[src/rtl/v1_pulse_capture_ctrl_if.sv]
// rtl/v1_pulse_capture_ctrl_if.sv - event record valid/ready channel of the pulse capture controller
interface v1_pulse_capture_ctrl_if #(
    parameter int DATA_W = 17,
    parameter int TS_W   = 32,
    parameter int WID_W  = 8
);
    logic                     ev_valid;
    logic                     ev_ready;
    logic signed [DATA_W-1:0] ev_amp;
    logic [TS_W-1:0]          ev_ts;
    logic [WID_W-1:0]         ev_width;

    modport master (output ev_valid, ev_amp, ev_ts, ev_width, input ev_ready);
    modport slave  (input ev_valid, ev_amp, ev_ts, ev_width, output ev_ready);
endinterface

[src/rtl/v1_pulse_capture_ctrl.sv]
// rtl/v1_pulse_capture_ctrl.sv - threshold-armed pulse peak/width capture; PILEUP_REJECT_EN adds a width limit
module v1_pulse_capture_ctrl #(
    parameter int DATA_W    = 17,
    parameter int TS_W      = 32,
    parameter int WID_W     = 8,
    parameter int DEAD_W    = 8,
    parameter int MAX_WIDTH = 64
) (
    input  logic                     clk,
    input  logic                     reset,
    input  logic                     enable,
    input  logic signed [DATA_W-1:0] sample,
    input  logic signed [DATA_W-1:0] threshold,
    input  logic [DEAD_W-1:0]        dead_time,
    v1_pulse_capture_ctrl_if.master  ev,
    output logic                     busy,
    output logic [15:0]              lost_cnt,
    output logic [15:0]              pileup_cnt
);
    typedef enum logic [2:0] {S_IDLE, S_WAIT, S_TRACK, S_EMIT, S_DEAD} state_t;

    localparam logic [WID_W-1:0] WID_SAT = '1;

    state_t                   state;
    logic [TS_W-1:0]          ts;
    logic [TS_W-1:0]          peak_ts;
    logic signed [DATA_W-1:0] peak;
    logic [WID_W-1:0]         width;
    logic [DEAD_W-1:0]        cnt;
    logic                     prev_above;
    logic                     above;
    logic                     slot_free;

    assign above     = sample > threshold;
    // The slot counts as free when the held record is being accepted this very cycle.
    assign slot_free = !ev.ev_valid || ev.ev_ready;
    assign busy      = (state != S_IDLE) && (state != S_WAIT);

`ifndef PILEUP_REJECT_EN
    assign pileup_cnt = '0;
`endif

    always_ff @(posedge clk or negedge reset) begin
        if (!reset) begin
            state       <= S_IDLE;
            ts          <= '0;
            peak_ts     <= '0;
            peak        <= '0;
            width       <= '0;
            cnt         <= '0;
            prev_above  <= 1'b0;
            lost_cnt    <= '0;
            ev.ev_valid <= 1'b0;
            ev.ev_amp   <= '0;
            ev.ev_ts    <= '0;
            ev.ev_width <= '0;
`ifdef PILEUP_REJECT_EN
            pileup_cnt  <= '0;
`endif
        end else begin
            ts         <= ts + 1'b1;
            prev_above <= above;
            if (ev.ev_valid && ev.ev_ready)
                ev.ev_valid <= 1'b0;

            if (!enable) begin
                state <= S_IDLE;
            end else begin
                case (state)
                    S_IDLE: state <= S_WAIT;
                    S_WAIT: begin
                        if (above && !prev_above) begin
                            state   <= S_TRACK;
                            peak    <= sample;
                            peak_ts <= ts;
                            width   <= WID_W'(1);
                        end
                    end
                    S_TRACK: begin
                        if (!above) begin
                            state <= S_EMIT;
                        end else begin
                            if (width != WID_SAT)
                                width <= width + 1'b1;
                            // Strict compare keeps the timestamp of the first maximum.
                            if (sample > peak) begin
                                peak    <= sample;
                                peak_ts <= ts;
                            end
`ifdef PILEUP_REJECT_EN
                            if (int'(width) + 1 >= MAX_WIDTH) begin
                                if (pileup_cnt != 16'hFFFF)
                                    pileup_cnt <= pileup_cnt + 1'b1;
                                cnt   <= dead_time;
                                state <= (dead_time == '0) ? S_WAIT : S_DEAD;
                            end
`endif
                        end
                    end
                    S_EMIT: begin
                        if (slot_free) begin
                            ev.ev_valid <= 1'b1;
                            ev.ev_amp   <= peak;
                            ev.ev_ts    <= peak_ts;
                            ev.ev_width <= width;
                        end else if (lost_cnt != 16'hFFFF) begin
                            lost_cnt <= lost_cnt + 1'b1;
                        end
                        cnt   <= dead_time;
                        state <= (dead_time == '0) ? S_WAIT : S_DEAD;
                    end
                    S_DEAD: begin
                        cnt <= cnt - 1'b1;
                        if (cnt == DEAD_W'(1))
                            state <= S_WAIT;
                    end
                    default: state <= S_IDLE;
                endcase
            end
        end
    end
endmodule

[src/flat_wrapper.sv]
// flat-port wrapper written by rule: the top's interface ports become plain ports
module v1_pulse_capture_ctrl_flat 
#(
    parameter int DATA_W    = 17,
    parameter int TS_W      = 32,
    parameter int WID_W     = 8,
    parameter int DEAD_W    = 8,
    parameter int MAX_WIDTH = 64
)
  (clk, reset, enable, sample, threshold, dead_time, busy, lost_cnt, pileup_cnt, ev_ev_valid, ev_ev_amp, ev_ev_ts, ev_ev_width, ev_ev_ready);
  v1_pulse_capture_ctrl_if #(.DATA_W(DATA_W), .TS_W(TS_W), .WID_W(WID_W)) ev_i ();
  input  logic clk;
  input  logic reset;
  input  logic enable;
  input  logic signed [DATA_W-1:0] sample;
  input  logic signed [DATA_W-1:0] threshold;
  input  logic [DEAD_W-1:0] dead_time;
  output logic busy;
  output logic [15:0] lost_cnt;
  output logic [15:0] pileup_cnt;
  output wire logic [$bits(ev_i.ev_valid)-1:0] ev_ev_valid;
  output wire logic [$bits(ev_i.ev_amp)-1:0] ev_ev_amp;
  output wire logic [$bits(ev_i.ev_ts)-1:0] ev_ev_ts;
  output wire logic [$bits(ev_i.ev_width)-1:0] ev_ev_width;
  input wire logic [$bits(ev_i.ev_ready)-1:0] ev_ev_ready;
  assign ev_ev_valid = ev_i.ev_valid;
  assign ev_ev_amp = ev_i.ev_amp;
  assign ev_ev_ts = ev_i.ev_ts;
  assign ev_ev_width = ev_i.ev_width;
  assign ev_i.ev_ready = ev_ev_ready;
  v1_pulse_capture_ctrl #(.DATA_W(DATA_W), .TS_W(TS_W), .WID_W(WID_W), .DEAD_W(DEAD_W), .MAX_WIDTH(MAX_WIDTH)) u_core (.clk(clk), .reset(reset), .enable(enable), .sample(sample), .threshold(threshold), .dead_time(dead_time), .ev(ev_i), .busy(busy), .lost_cnt(lost_cnt), .pileup_cnt(pileup_cnt));
endmodule
[config.mk]
export PLATFORM = asap7
export DESIGN_NAME = v1_pulse_capture_ctrl_flat
export DESIGN_NICKNAME = d
export VERILOG_FILES = /design/src/rtl/v1_pulse_capture_ctrl_if.sv /design/src/rtl/v1_pulse_capture_ctrl.sv /design/src/flat_wrapper.sv
export SDC_FILE = /design/constraint.sdc
export NUM_CORES = 1
export LEC_CHECK = 0
export BUFFER_PORTS_ARGS = -buffer_cell BUFx4_ASAP7_75t_R
export CORE_AREA = 1 1 22.3 22.5
export CORNER = BC
export DETAILED_ROUTE_END_ITERATION = 8
export DIE_AREA = 0 0 23.3 23.5
export PLACE_DENSITY_LB_ADDON = 0.1
export SYNTH_ARGS = -nofsm -noshare
export SYNTH_HDL_FRONTEND = slang
export SYNTH_SLANG_ARGS = --single-unit
[constraint.sdc]
# times in ps, capacitances in fF
create_clock -name clk -period 429 [get_ports clk]
set_clock_uncertainty 5 [all_clocks]
set_input_delay 21.45 -clock clk [delete_from_list [all_inputs] [get_ports clk]]
set_output_delay 21.45 -clock clk [all_outputs]
set_load 2 [all_outputs]
==> reports/metrics.cfg, run 1 <==
[sta]
layout_min_cycle_time_ps = 357.0
drv_slew = 0
setup_tns_ps = 0
fmax_mhz = 2801
rsz0062_at_grt = false
worstMarginPinSlew_ps = 239.6
min_period_over_period = 0.8321
slew_headroom = 0.2514
report.final.hold_viol_count = 0
setup_viol = 0

[pwr]
ir_drop_mv = 4.634
power_w = 0.002645
powerDensity_nw_per_um2 = 15050
leakage_nw = 88.79

[route]
post_drt_wl_per_cell_um = 2.082
dr_wl_m3_mm = 1.343
vias = 9664
drc = 0
viasPerCell = 6.574
m4_length_um = 200
antenna_left = 0
route.layer.m2.wl_mm = 1.431
firstDrtPassIters = 4
wl_mm = 3.061
drt_iter0_markers = 185

[synthesis]
ys_ff_latch = 175
synth.avg_cell_area_um2 = 0.1468
ys.flop_type = DFFASRHQNx1
seq_area_frac_synth = 0.4634
synth.distinct_cells = 33
syn_area_um2 = 143.1
synth-async-reset-ratio = 1.000
syn_inst = 975
yosys_warnings = 1

[worst_setup_path]
critPathMaxFanout = 5
r2r_slack_ps = 72
r2r-start = u_core.ts[0]
crit_end = u_core.ts[31]
arrival_ps = 396
cp-start-kind = flip-flop
path_class = reg -> reg
max_stage_delay_ps = 52
slowest_stage = DFFASRHQNx1
reg2reg_depth = 8
crit_required_ps = 468
path_cells = OR5x1 -> OR4x1 -> OR4x1 -> OR5x1 -> OR2x2 -> OR5x1 -> OR5x1 -> XNOR2x1
startpoint = u_core.ts[0]
crit_top_cell = OR5x1
endpoint_kind = flip-flop
regToRegEndpoint = u_core.ts[31]

[die]
rows = 79
die_y_um = 23.50
io_pins = 137
die_w_um = 23.30
core-area_um2 = 452.7
dieArea_um2 = 547.6
start_util = 0.3162

[grt]
first_global_vias = 8728
grt-ovfl-total = 0
grt_usage = 0.06906
grt_max_degree = 82
grt_pass1_wl_mm = 4.750

[clock_network]
numCtsBuffers = 17
cts.sinks = 175
clk_transition_reported_paths_ps = 11
cts_tree = done
cts_resized = 0
postCtsSetupBuffers = 0
worstSkewPairLatency_ps = 64
cts_max_level = 4
cts_hold_buf = 57
cts_buffer_depth = 2
clockRootBuffer = BUFx8

[final_layout]
seq_area_um2 = 66.34
multi_input_area_um2 = 63.07
layout_common_cells = INVx1, DFFASRHQNx1, TIEHIx1
post-route-cell-area_um2 = 175.8
final_common_cell = INVx1
drive_above_1_share = 0.3826
area_delta_synth_final_pct = 22.79
final_nets = 1345
diodes = 0
fillers = 2273

[placement]
dpl-instance-area_um2 = 164.5
io_buffer_count = 120
gp_congestion = 0.5318
dp_hpwl_mm = 2.078

[min_path]
hold_path_startpoint = sample[1]
hold_depth = 5
min_path_type = in -> reg

[run_status]
status = finished, final reports clean

[flow_run]
cap_violations = 0

[routing by layer]
layer  up-vias  part of all wire  GRT usage
M7           -                 0          0
M3         378              0.44     0.1199
M5           0             0.028    0.01888
M4          91             0.065    0.02661
M2        5519              0.47     0.1782
M6           0                 0          0
M1        3676                 -          -
[registers in the layout, summed over array words and instances (netlist names)]
signal              count
u_core.ts              32
u_core.ev.ev_width      8
u_core.peak_ts         32
u_core.lost_cnt        16
u_core.cnt              8
u_core.peak            17
u_core.width            8
u_core.ev.ev_valid      1
u_core.prev_above       1
u_core.state            3
u_core.ev.ev_ts        32
u_core.ev.ev_amp       17
[stage by stage]
stage / cells / utilization / hold WS (ps) / worst slack [ps]
after floorplan: 1164 / - / -0.4535 / 91.62
after global placement: 1381 / 0.3634 / 35.10 / 79.63
after detailed placement: 1381 / 0.3634 / 35.55 / 77.89
after CTS: 1470 / 0.3883 / 1.355 / 75.67
after global routing: 1470 / 0.3883 / 1.681 / 64.69
final: 1470 / 0.3883 / 4.262 / 72.02
[kinds of logic (layout without fill, tap and decap cells)]
kind of cell | Yosys count | count (layout) | share of synthesized area
other | 2 | 191 | 0.0006111
adder cells (fa/ha/maj) | 4 | 4 | 0.003667
AO/OA/AOI/OAI | 265 | 265 | 0.2420
XOR/XNOR | 53 | 53 | 0.05948
buffers and inverters | 266 | 414 | 0.09595
flip-flops | 175 | 175 | 0.4634
AND/OR/NAND/NOR | 210 | 210 | 0.1349
[report_power, final]
group	switching (W)	internal [W]	leakage (nW)
clock	0.000276	0.000431	6.90
sequential	0.000115	0.000851	19.8
combinational	0.000426	0.000547	62.1
total	0.000816	0.00183	88.8
[synthesized netlist by cell type, types with 2 or more instances]
cell / count / area (um2)
AND2x2: 29 / 2.537
AO211x2: 50 / 11.66
NOR2x1: 16 / 1.400
OR3x1: 81 / 7.086
OR5x1: 12 / 1.400
OA211x2: 11 / 1.283
XOR2x2: 2 / 0.3208
MAJx2: 4 / 0.5249
DFFASRHQNx1: 175 / 66.34
OAI21x1: 19 / 2.216
OA22x2: 3 / 0.4374
NAND3x1: 3 / 0.4811
XNOR2x2: 50 / 8.019
AO221x1: 3 / 0.4374
AOI22x1: 7 / 1.021
AO32x1: 8 / 0.9331
BUFx2: 72 / 5.249
AO21x1: 36 / 3.149
AND5x1: 2 / 0.2333
OA21x2: 114 / 11.63
AND3x1: 16 / 1.400
AO22x1: 5 / 0.6561
AND4x1: 9 / 0.9185
AOI21x1: 7 / 0.8165
INVx1: 194 / 8.486
OR2x2: 15 / 1.312
NAND2x1: 15 / 1.312
OR4x1: 12 / 1.225
[final cells by class]
| type | count | share of cell area |
|---|---|---|
| Multi-Input combinational cell | 532 | 0.3589 |
| Clock buffer | 22 | 0.03559 |
| Timing Repair Buffer | 188 | 0.1011 |
| Sequential cell | 175 | 0.3774 |
| Clock inverter | 10 | 0.004977 |
| Tie cell | 191 | 0.04753 |
| Inverter | 194 | 0.04828 |
| Tap cell | 158 | 0.02621 |
[critical path: cells and delay by family (launching register included)]
kind | cells | cell delay (ps)
flops | 1 | 52
simple gates | 7 | 270
xor+xnor | 1 | 10
[worst min-delay path by stage]
stage,to,slack [ps]
3_3_place_gp,u_core.width[7],35
3_5_place_dp,u_core.width[7],36
2_1_floorplan,u_core.cnt[0],-0.5
6_report,u_core.peak[1],4
4_1_cts,u_core.peak[1],1
5_1_grt,u_core.peak[1],2
No activity file was read; power rests on OpenSTA's default activity.
==> run 2, diff against run 1 <==
==> constraint.sdc (replaced) <==
# times in ps, capacitances in fF
create_clock -name clk -period 340 [get_ports clk]
set_clock_uncertainty 5 [all_clocks]
set_input_delay 17 -clock clk [delete_from_list [all_inputs] [get_ports clk]]
set_output_delay 17 -clock clk [all_outputs]
set_load 2 [all_outputs]
==> run 2 against run 1 <==
Compared with the run above: global-route usage barely moved; sequential cell count unchanged; routed wire length rose by 0.98%; clock power grew 29%; worst hold slack improved by 0.18 ps; register-to-register slack got worse by 56 ps; critical path type unchanged; largest cell class unchanged; highest routed layer unchanged.
==> reports/metrics.cfg, run 2 (synthesis results as in run 1) <==
[clock_network]
cts.sinks = 175
cts_tree = done
postCtsSetupBuffers = 0
cts_max_level = 4
clk_transition_reported_paths_ps = 12
cts_buffer_depth = 2
worstSkewPairLatency_ps = 63
numCtsBuffers = 17
cts_resized = 0
clockRootBuffer = BUFx8

[pwr]
powerDensity_nw_per_um2 = 18920
leakage_nw = 90.82
ir_drop_mv = 5.578

[min_path]
hold_depth = 5
min_to = u_core.peak[5]
min_path_type = in -> reg
hold_path_startpoint = sample[5]

[final_layout]
fillers = 2274
final_nets = 1362
layout_common_cells = INVx1, DFFASRHQNx1, TIEHIx1
final_util = 0.3920
final_common_cell = INVx1
drive_above_1_share = 0.3901
area_delta_synth_final_pct = 23.95
diodes = 0
multi_input_area_um2 = 63.07
biggestRegsByFlops = u_core.ev.ev_ts: 32 flops, u_core.peak_ts: 32 flops, u_core.ts: 32 flops
seq_area_um2 = 66.34

[die]
die_w_um = 23.30
io_pins = 137
rows = 79
dieArea_um2 = 547.6
core-area_um2 = 452.7
start_util = 0.3162
die_y_um = 23.50

[sta]
report.final.hold_viol_count = 0
drv_slew = 0
worstMarginPinSlew_ps = 170.7
setup_tns_ps = 0
setup_viol = 0
layout_min_cycle_time_ps = 324.1
rsz0062_at_grt = false
fmax_mhz = 3085
min_period_over_period = 0.9533
slew_headroom = 0.4667

[grt]
first_global_vias = 9088
grt-ovfl-total = 0
grt_usage = 0.06950
grt_max_degree = 69
grt_pass1_wl_mm = 4.833

[worst_setup_path]
r2r_slack_ps = 16
cp_num_buf_inv = 0
r2r-start = u_core.ts[2]
slowest_stage = DFFASRHQNx1
path_delay_family = simple AND/OR/NAND/NOR gates
crit_required_ps = 380
path_cells = OR5x1 -> OR4x1 -> OR4x1 -> OR5x1 -> OR2x2 -> OR5x1 -> OR4x1 -> XNOR2x2
arrival_ps = 364
max_stage_delay_ps = 46
path_class = reg -> reg
regToRegEndpoint = u_core.ts[30]
reg2reg_depth = 8
cp-start-kind = flip-flop
endpoint_kind = flip-flop
critPathMaxFanout = 4

[placement]
io_buffer_count = 120
gp_congestion = 0.5247
dp_hpwl_mm = 2.128

[route]
drt_iter0_markers = 206
wl_mm = 3.091
viasPerCell = 6.654
antenna_left = 0
firstDrtPassIters = 4
vias = 9888
drc = 0
post_drt_wl_per_cell_um = 2.080

[run_status]
status = finished, final reports clean

[flow_run]
cap_violations = 0

## run 2: cell types whose count changed in the layout (fill, tap and decap cells not counted), sizes merged
cell and delta:
BUF +20, INV -5, CKINVDC +1
## run 2: how the worst max path moves through the flow
| stage | startpoint | to | slack [ps] | cells past startpoint |
|---|---|---|---|---|
| 6_report | u_core.ts[2] | u_core.ts[30] | 16 | 8 |
| 5_1_grt | u_core.ts[2] | u_core.ts[30] | 8 | 8 |
| 4_1_cts | u_core.ts[2] | u_core.ts[30] | 18 | 8 |
| 3_5_place_dp | u_core.ts[2] | u_core.ts[30] | 21 | 8 |
| 3_3_place_gp | u_core.ts[2] | u_core.ts[30] | 22 | 8 |
| 2_1_floorplan | u_core.ts[0] | u_core.ts[30] | 3 | 8 |
## run 2: repair_timing
item                                    4_1_cts  5_1_grt
hold buffers                                 59        1
endpoints found under the setup margin        0        0
endpoints found under the hold margin        78        1
## run 2: per-layer routing
layer  GRT usage  part of all wire  vias to the layer above  wire [um]
M5       0.02012             0.028                        0         88
M7             0                 0                        -          0
M4       0.02397             0.066                       94        205
M3        0.1242              0.44                      390       1363
M1             -                 -                     3709          -
M6             0                 0                        0          0
M2        0.1763              0.46                     5695       1434
## run 2: metrics by stage
stage	area, um2	power [W]	worst slack [ps]	hold WS (ps)	instances
2_1_floorplan	151.4	0.002089	2.622	-4.904	1164
3_3_place_gp	165.6	0.002454	21.65	29.20	1395
3_5_place_dp	165.6	0.002455	21.16	31.52	1395
4_1_cts	177.4	0.003390	18.19	1.461	1485
5_1_grt	177.4	0.003478	8.030	2.096	1486
6_report	177.4	0.003358	15.88	4.441	1486
## run 2: final cells by class
| class | instances | share of cell area |
|---|---|---|
| tie | 191 | 0.04709 |
| clock buffer | 25 | 0.03797 |
| multi-input combinational | 532 | 0.3555 |
| tap | 158 | 0.02597 |
| timing repair buffer | 205 | 0.1077 |
| inverter | 194 | 0.04783 |
| clock inverter | 6 | 0.004109 |
| sequential | 175 | 0.3739 |
## run 2: worst register-to-register path, delay by kind of cell, from the launching register on
kind	cells	stage delay, ps
xor+xnor	1	21
flops	1	46
simple gates	7	237
## run 2: power breakdown
group          switching [W]  total, W  internal, W
combinational       0.000540   0.00123     0.000692
clock               0.000339  0.000911     0.000572
sequential          0.000142   0.00122      0.00107
==> run 3, diff against run 2 <==
--- a/config.mk
+++ b/config.mk
@@ -5,7 +5,7 @@
 export SDC_FILE = /design/constraint.sdc
 export NUM_CORES = 1
 export LEC_CHECK = 0
-export BUFFER_PORTS_ARGS = -buffer_cell BUFx4_ASAP7_75t_R
+export BUFFER_PORTS_ARGS = -buffer_cell BUFx2_ASAP7_75t_R
 export CORE_AREA = 1 1 22.3 22.5
 export CORNER = BC
 export DETAILED_ROUTE_END_ITERATION = 8
==> run 3 against run 2 <==
Compared with the run above: clock-buffer cell count shrank 2; register-to-register slack is essentially flat; sequential cell count is the same; critical endpoint unchanged; non-clock buffer count grew 7; worst hold slack lost 0.90 ps; routed wire length grew 0.97%; first-iteration DRC count grew 14%; via count grew 0.11%.
==> reports/metrics.cfg, run 3 (synthesis results as in run 1) <==
[final_layout]
layout_common_cells = INVx1, BUFx2, DFFASRHQNx1, TIEHIx1, OA21x2
final_nets = 1369
area_delta_synth_final_pct = 21.97
final_common_cell = INVx1
drive_above_1_share = 0.3937
final_util = 0.3857
biggestRegsByFlops = u_core.ev.ev_ts: 32 flops, u_core.peak_ts: 32 flops, u_core.ts: 32 flops
diodes = 0

[sta]
final.setup.worst_slack_ps = 16.16
setup_viol = 0
drv_slew = 0
slew_headroom = 0.2533
setup_tns_ps = 0
rsz0062_at_grt = false
worstMarginPinSlew_ps = 239.0
layout_min_cycle_time_ps = 323.8
fmax_mhz = 3088
min_period_over_period = 0.9525
report.final.hold_viol_count = 0

[route]
post_drt_wl_per_cell_um = 2.089
antenna_left = 0
wl_mm = 3.121
firstDrtPassIters = 4
drc = 0
vias = 9899
viasPerCell = 6.626
drt_iter0_markers = 234

[die]
core-area_um2 = 452.7
io_pins = 137
start_util = 0.3162
dieArea_um2 = 547.6
rows = 79
die_w_um = 23.30
die_y_um = 23.50

[pwr]
powerDensity_nw_per_um2 = 18680
power_w = 0.003261
netSwitchingFraction = 0.3180
leakage_nw = 87.48
sequentialPowerShare = 0.373
power_frac_clock = 0.278
comb_power_share = 0.349
p_int_w = 0.002224
p_sw_w = 0.001037
ir_drop_mv = 4.893

[grt]
grt_max_degree = 66
grt_usage = 0.07045
grt-ovfl-total = 0
first_global_vias = 9026
grt_pass1_wl_mm = 4.866

[worst_setup_path]
arrival_ps = 364
max_stage_delay_ps = 45
crit_required_ps = 380
critPathMaxFanout = 4
cp-start-kind = flip-flop
cp_num_buf_inv = 0
path_class = reg -> reg
slowest_stage = DFFASRHQNx1
path_delay_family = simple AND/OR/NAND/NOR gates
r2r_slack_ps = 16
endpoint_kind = flip-flop
path_cells = OR5x1 -> OR4x1 -> OR4x1 -> OR5x1 -> OR2x2 -> OR5x1 -> OR4x1 -> XNOR2x2

[placement]
post-place-ws_ps = 22.69
dp_hpwl_mm = 2.129
io_buffer_count = 120
gp_congestion = 0.5326

[clock_network]
cts_tree = done
clk_transition_reported_paths_ps = 11
cts_buffer_depth = 2
cts.sinks = 175
clockRootBuffer = BUFx8
worstSkewPairLatency_ps = 63
cts_max_level = 4
numCtsBuffers = 17

[run_status]
status = finished, final reports clean

[min_path]
min_path_type = in -> reg

[flow_run]
cap_violations = 0

[run 3: per-layer routing]
layer	part of all wire	global-route usage	wire length (um)	vias up
M1	-	-	-	3726
M2	0.46	0.1802	1439	5686
M3	0.44	0.1230	1377	394
M4	0.066	0.02368	207	93
M5	0.031	0.02355	96	0
M6	0	0	0	0
M7	0	0	0	-
[run 3: repair_timing]
item / CTS / global route
endpoints found under the setup margin: 0 / 0
hold buffers: 68 / 0
setup buffers: 0 / 0
hold endpoints to repair: 99 / 0
gates resized for setup: 0 / 0
[run 3: area by class of cell]
type	instances	area [um2]
Clock buffer	23	6.371
Inverter	194	8.486
Sequential cell	175	66.34
Tap cell	158	4.607
Fill cell	2280	278.1
Tie cell	191	8.354
Multi-Input combinational cell	532	63.07
Timing Repair Buffer	212	16.30
Clock inverter	9	1.064
[run 3: power groups by stage]
stage	combinational (W)	clock, W	sequential, W
detailed placement	0.00113	0	0.00123
global route	0.00120	0.000950	0.00123
finish	0.00114	0.000905	0.00122
global placement	0.00113	0	0.00123
floorplan	0.000879	0	0.00121
CTS	0.00115	0.000924	0.00122
[run 3: worst reg2reg max path: stages, from the launching register on]
cell	delay [ps]
DFFASRHQNx1	45
OR5x1	38
OR4x1	36
OR4x1	31
OR5x1	39
OR2x2	21
OR5x1	41
OR4x1	30
XNOR2x2	21
[run 3: final timing paths]
kind	startpoint	end	cells after the start
min in group asynchronous	reset	u_core.ev.ev_width[3]	5
worst max register to register	u_core.ts[2]	u_core.ts[30]	8
worst max-delay path	u_core.ts[2]	u_core.ts[30]	8
max in group asynchronous	reset	u_core.peak[10]	5
worst min-delay path	sample[16]	u_core.peak[16]	5
worst min register to register	u_core.width[7]	u_core.width[7]	1
[run 3: per-stage QoR]
stage | hold slack [ps] | cell area [um2] | instances
final | 3.543 | 174.6 | 1494
after global placement | 35.01 | 162.2 | 1394
after CTS | 0.006398 | 174.6 | 1494
after floorplan | -4.904 | 151.4 | 1164
after detailed placement | 35.74 | 162.2 | 1394
after global routing | 1.094 | 174.6 | 1494
